File: src/rtl/heading_painter.sv
// heading_painter: WIDTH x HEIGHT colour-index buffer drawn by plot/fill commands, read by the VGA scan path.
module heading_painter #(
  parameter int WIDTH = 53,
  parameter int HEIGHT = 12,
  parameter logic [3:0] TRANSPARENT = 4'd8,
  parameter int XW = 6,
  parameter int YW = 4
) (
  input  logic          CLK,
  input  logic          RST,
  input  logic          cmd_valid,
  output logic          cmd_ready,
  input  logic          cmd_op,
  input  logic [XW-1:0] cmd_x,
  input  logic [YW-1:0] cmd_y,
  input  logic [XW-1:0] cmd_w,
  input  logic [YW-1:0] cmd_h,
  input  logic [3:0]    cmd_color,
  output logic          busy,
  output logic          done,
  input  logic          is_in_pixel,
  input  logic [9:0]    hc,
  input  logic [9:0]    vc,
  output logic [3:0]    pixel
);
  localparam int DEPTH = WIDTH * HEIGHT;
  localparam logic [9:0] DEPTH_A = 10'(DEPTH);
  localparam logic [9:0] LAST_A = 10'(DEPTH - 1);
  typedef enum logic [1:0] {CLEAR, IDLE, DRAW} state_t;
  state_t state, state_n;
  logic [3:0] mem [DEPTH];
  logic [9:0] clr_addr, wa, ra;
  logic we, accept, active, empty, last_x, last_y, rd_sel, unused_lsb;
  logic [3:0] wd, col, rd_q;
  logic [XW-1:0] x0, cx, w_eff;
  logic [YW-1:0] cy, h_eff;
  logic [XW:0] xe, x_sum;
  logic [YW:0] ye, y_sum;
  assign unused_lsb = ^{hc[2:0], vc[2:0]};
  assign w_eff = cmd_op ? cmd_w : XW'(1);
  assign h_eff = cmd_op ? cmd_h : YW'(1);
  assign x_sum = {1'b0, cmd_x} + {1'b0, w_eff};
  assign y_sum = {1'b0, cmd_y} + {1'b0, h_eff};
  assign empty = ({1'b0, cmd_x} >= (XW+1)'(WIDTH)) || ({1'b0, cmd_y} >= (YW+1)'(HEIGHT)) ||
                 (w_eff == '0) || (h_eff == '0);
  assign last_x = ({1'b0, cx} + (XW+1)'(1)) == xe;
  assign last_y = ({1'b0, cy} + (YW+1)'(1)) == ye;
  assign accept = cmd_valid && cmd_ready;
  always_comb begin
    state_n = state;
    cmd_ready = 1'b0;
    busy = 1'b1;
    done = 1'b0;
    we = 1'b0;
    wa = clr_addr;
    wd = TRANSPARENT;
    case (state)
      CLEAR: begin
        we = 1'b1;
        state_n = clr_addr == LAST_A ? IDLE : CLEAR;
      end
      IDLE: begin
        cmd_ready = 1'b1;
        busy = 1'b0;
        state_n = cmd_valid ? DRAW : IDLE;
      end
      DRAW: begin
        if (active) begin
          we = 1'b1;
          wa = 10'(cy) * 10'(WIDTH) + 10'(cx);
          wd = col;
        end else begin
          done = 1'b1;
          cmd_ready = 1'b1;
          busy = 1'b0;
          state_n = cmd_valid ? DRAW : IDLE;
        end
      end
      default: state_n = CLEAR;
    endcase
  end
  always_ff @(posedge CLK or posedge RST) begin
    if (RST) begin
      state <= CLEAR;
      clr_addr <= '0;
    end else begin
      state <= state_n;
      clr_addr <= state == CLEAR ? clr_addr + 10'd1 : '0;
    end
  end
  // Clipped bounds are fixed at acceptance; an empty region simply never goes active.
  always_ff @(posedge CLK or posedge RST) begin
    if (RST) begin
      active <= 1'b0;
      x0 <= '0;
      cx <= '0;
      cy <= '0;
      xe <= '0;
      ye <= '0;
      col <= '0;
    end else if (accept) begin
      active <= !empty;
      x0 <= cmd_x;
      cx <= cmd_x;
      cy <= cmd_y;
      xe <= x_sum > (XW+1)'(WIDTH) ? (XW+1)'(WIDTH) : x_sum;
      ye <= y_sum > (YW+1)'(HEIGHT) ? (YW+1)'(HEIGHT) : y_sum;
      col <= cmd_color;
    end else if (state == DRAW && active) begin
      cx <= last_x ? x0 : cx + XW'(1);
      cy <= last_x && !last_y ? cy + YW'(1) : cy;
      active <= !(last_x && last_y);
    end
  end
  assign ra = 10'(hc[9:3]) + 10'(vc[9:3]) * 10'(WIDTH);
  always_ff @(posedge CLK) begin
    if (we) mem[wa] <= wd;
    rd_q <= mem[ra < DEPTH_A ? ra : '0];
  end
  always_ff @(posedge CLK or posedge RST) begin
    if (RST) rd_sel <= 1'b0;
    else rd_sel <= is_in_pixel && (ra < DEPTH_A);
  end
  assign pixel = rd_sel ? rd_q : TRANSPARENT;
endmodule

File: config.mk
export PLATFORM = asap7
export DESIGN_NAME = heading_painter
export DESIGN_NICKNAME = d
export VERILOG_FILES = /design/src/rtl/heading_painter.sv
export SDC_FILE = /design/constraint.sdc
export NUM_CORES = 2
export LEC_CHECK = 0
export BUFFER_PORTS_ARGS = -buffer_cell BUFx3_ASAP7_75t_R
export CAP_MARGIN = 20
export CORE_MARGIN = 2
export CORE_UTILIZATION = 50
export CORNER = BC
export DETAILED_ROUTE_END_ITERATION = 10
export GPL_ROUTABILITY_DRIVEN = 0
export PLACE_DENSITY = 0.68
export SYNTH_ARGS = -nofsm -noshare
export SYNTH_HDL_FRONTEND = slang
export SYNTH_SLANG_ARGS = --single-unit
File: constraint.sdc
# times in ps, capacitances in fF
create_clock -name CLK -period 700 [get_ports CLK]
set_input_delay 0 -clock CLK [delete_from_list [all_inputs] [get_ports CLK]]
set_output_delay 0 -clock CLK [all_outputs]
set_load 1 [all_outputs]
==> flow_metrics.env <==
export IMPL_synthSimpleGateAreaFrac=0.194
export IMPL_dp_hpwl_um=34200
export IMPL_io_pins=56
export IMPL_yosysUniqueCellTypes=55
export IMPL_syn_area_per_cell_um2=0.135
export IMPL_synth_xor_area_frac=0.00545
export IMPL_yosysMostFrequentCell="AO21x1"
export IMPL_overflow=0
export IMPL_synth_commonest_cells="2639 x AO21x1, 2582 x NOR2x1, 2548 x DFFHQNx1"
export IMPL_vias_per_cell=9.63
export IMPL_setup_viol=0
export IMPL_drv_slew=0
export IMPL_portBuffers=49
export IMPL_synth_compound_area_share=0.325
export IMPL_timing_final_ws_setup_ps=74.6
export IMPL_htreeDepth=4
export IMPL_cts_buffers_inserted=141
export IMPL_num_rows=221
export IMPL_yosys_area_top_type="DFFHQNx1"
export IMPL_timing_setup_critical_path_class="in -> reg"
export IMPL_post_route_period_util=0.893
export IMPL_drt_pass1_iterations=5
export IMPL_synth_cells=13400
export IMPL_yosysTopAreaCellShare=0.412
export IMPL_grt_max_degree=121
export IMPL_vias=134000
export IMPL_n_antenna_cell=0
export IMPL_core_area_um2=3580
export IMPL_outcome="completed"
export IMPL_finish_instance_area_um2=1890
export IMPL_syn_area_um2=1800
export IMPL_synth_adder_area_share=0.00322
export IMPL_grt_pass1_wl_um=75000
export IMPL_synth_comb_area_leader="compound AO/OA/AOI/OAI gates"
export IMPL_fin_hold_ws_ps=10.8
export IMPL_fin_skew_ps=10.5
export IMPL_clock_sinks=2592
export IMPL_place_inst=13400
export IMPL_routed_wl_um=53700
export IMPL_worst_setup_path_end_kind="register"
export IMPL_tightest_slew_ps=316
export IMPL_die_x_um=64.0
export IMPL_max_clock_freq_ghz=1.60
export IMPL_yosysSeqAreaShare=0.422
export IMPL_cts_tree="built"
export IMPL_ys_ff_latch=2592
export IMPL_cts_resized_gates=0
export IMPL_synth_area_leaders="DFFHQNx1 41%, AO21x1 13%, NOR2x1 13%"
export IMPL_route_detailed_drc=0
export IMPL_layoutNonFillerInstCount=14000
export IMPL_first_global_vias=114000
export IMPL_cp_data_arrival_time_ps=713
export IMPL_drt_iter0_drc=3829
export IMPL_finalHoldViolCount=0
export IMPL_required_ps=787
export IMPL_period_needed_ps=625
export IMPL_finalSetupTns_ps=0
export IMPL_powerDensity_nw_per_um2=15400
export IMPL_dieArea_um2=4100
export IMPL_drive_gt1_frac=0.245
export IMPL_cp_start_kind="input pin"
export IMPL_max_slew_margin=0.0123
export IMPL_path_max_fanout=67
export IMPL_start_util=0.504
export IMPL_r2r_start="cy[1]"
export IMPL_placed_area_um2=1790
export IMPL_hold_path_class="in -> async"
export IMPL_track_usage=0.149
export IMPL_yosys_warnings=1
export IMPL_r2r_worst_path_cells=15
export IMPL_wire_per_inst_um=3.84
export IMPL_clockBufferDepth=4
export IMPL_p_leak_nw=1200
export IMPL_dp_slack_ps=26.5
export IMPL_die_h_um=64.0
export IMPL_vdd_ir_drop_max_mv=8.19
export IMPL_clk_pin_slew_worst_paths_ps=14
export IMPL_area_growth_pct=5.14
export IMPL_r2r_end="mem[459][0]"
export IMPL_clock_latency_ps=104
export IMPL_postCtsSetupRepairBufs=0
export IMPL_utilization=0.530
export IMPL_cts_hold_buf=269
export IMPL_clockRootBuffer="BUFx16f"
export IMPL_ant_nets=0
export IMPL_rsz0062_at_grt="no"
export IMPL_synthArstFlopShare=0.0170
export IMPL_nets=13300
export IMPL_synth_top_flop_cell="DFFHQNx1"
export IMPL_reg2reg_slack_ps=84
export IMPL_drv_cap=0
export IMPL_totalPowerFinal_mw=29.1
-- per-layer routing --
| metal | GRT usage | wire [um] | vias to the layer above |
|---|---|---|---|
| M1 | - | - | 46700 |
| M2 | 0.343 | 18000 | 75100 |
| M3 | 0.305 | 25800 | 11600 |
| M4 | 0.0506 | 8330 | 962 |
| M5 | 0.0270 | 1500 | 31 |
| M6 | 0 | 20 | 8 |
| M7 | 0.000575 | 34 | - |
-- cell type report --
type / instances / area [um^2]
clock buffer: 223 / 75.8
tap: 665 / 19.4
inverter: 90 / 4.01
timing repair buffer: 783 / 75.5
multi-input combinational: 9540 / 954
sequential: 2592 / 760
fill: 16500 / 1680
clock inverter: 29 / 3.41
tie: 44 / 1.92
-- sequential cells by signal, indices dropped and copies added, names as in the netlist --
signal	cells
cx	6
rd_sel	1
x0	6
mem	2544
rd_q	4
state	2
cy	4
col	4
active	1
xe	6
clr_addr	10
ye	4
-- how the worst max path moves through the flow --
stage | startpoint | end | slack (ps) | cells after the start
after floorplan | vc[3] | rd_q[3] | 97 | 21
after global placement | vc[5] | rd_q[1] | 14 | 23
after detailed placement | vc[3] | rd_q[1] | 27 | 23
after CTS | cy[1] | mem[529][1] | 102 | 16
after global routing | cy[1] | mem[456][2] | 74 | 15
final | vc[3] | rd_q[1] | 75 | 23
-- report_power, final --
part           switching, mW  internal, mW  leakage (nW)
clock network           2.11          3.23          79.4
registers               1.08          8.53           326
logic                   8.51          5.69           799
-- kinds of logic (layout without fill, tap and decap cells) --
logic type | Yosys count | count (layout)
buf+inv | 1247 | 1125
compound gates | 5488 | 5488
simple gates | 3959 | 3959
other cells | 1 | 44
fa+ha+maj | 32 | 32
xor+xnor | 61 | 61
flops | 2592 | 2592
-- cells in the final DEF, fill, tap and decap left out, types with 156 or more instances in the layout --
cell type / synthesis / final
BUFx2: 1111 / 293
AND2x2: 621 / 621
AO21x1: 2639 / 2631
BUFx6f: 3 / 165
DFFHQNx1: 2548 / 2548
OA21x2: 731 / 731
AND3x1: 157 / 156
AO221x1: 529 / 529
AOI21x1: 718 / 718
OA211x2: 400 / 400
NOR2x1: 2582 / 2579
OR2x2: 179 / 179
BUFx3: 37 / 345
-- critical path: stages --
cell and delay [ps]:
BUFx3 19, INVx1 18, FAx1 47, XNOR2x2 34, FAx1 35, INVx1 15, FAx1 22, INVx1 17
FAx1 22, MAJx2 31, AO21x1 17, AO21x1 19, OR3x1 37, AO21x1 41, BUFx6f 27, AO21x2 25
BUFx24 23, OA211x2 73, OR3x1 22, AND3x1 21, OR3x1 25, NAND2x1 18, OA211x2 22
Note: power is estimated with default switching activity, not from simulation.
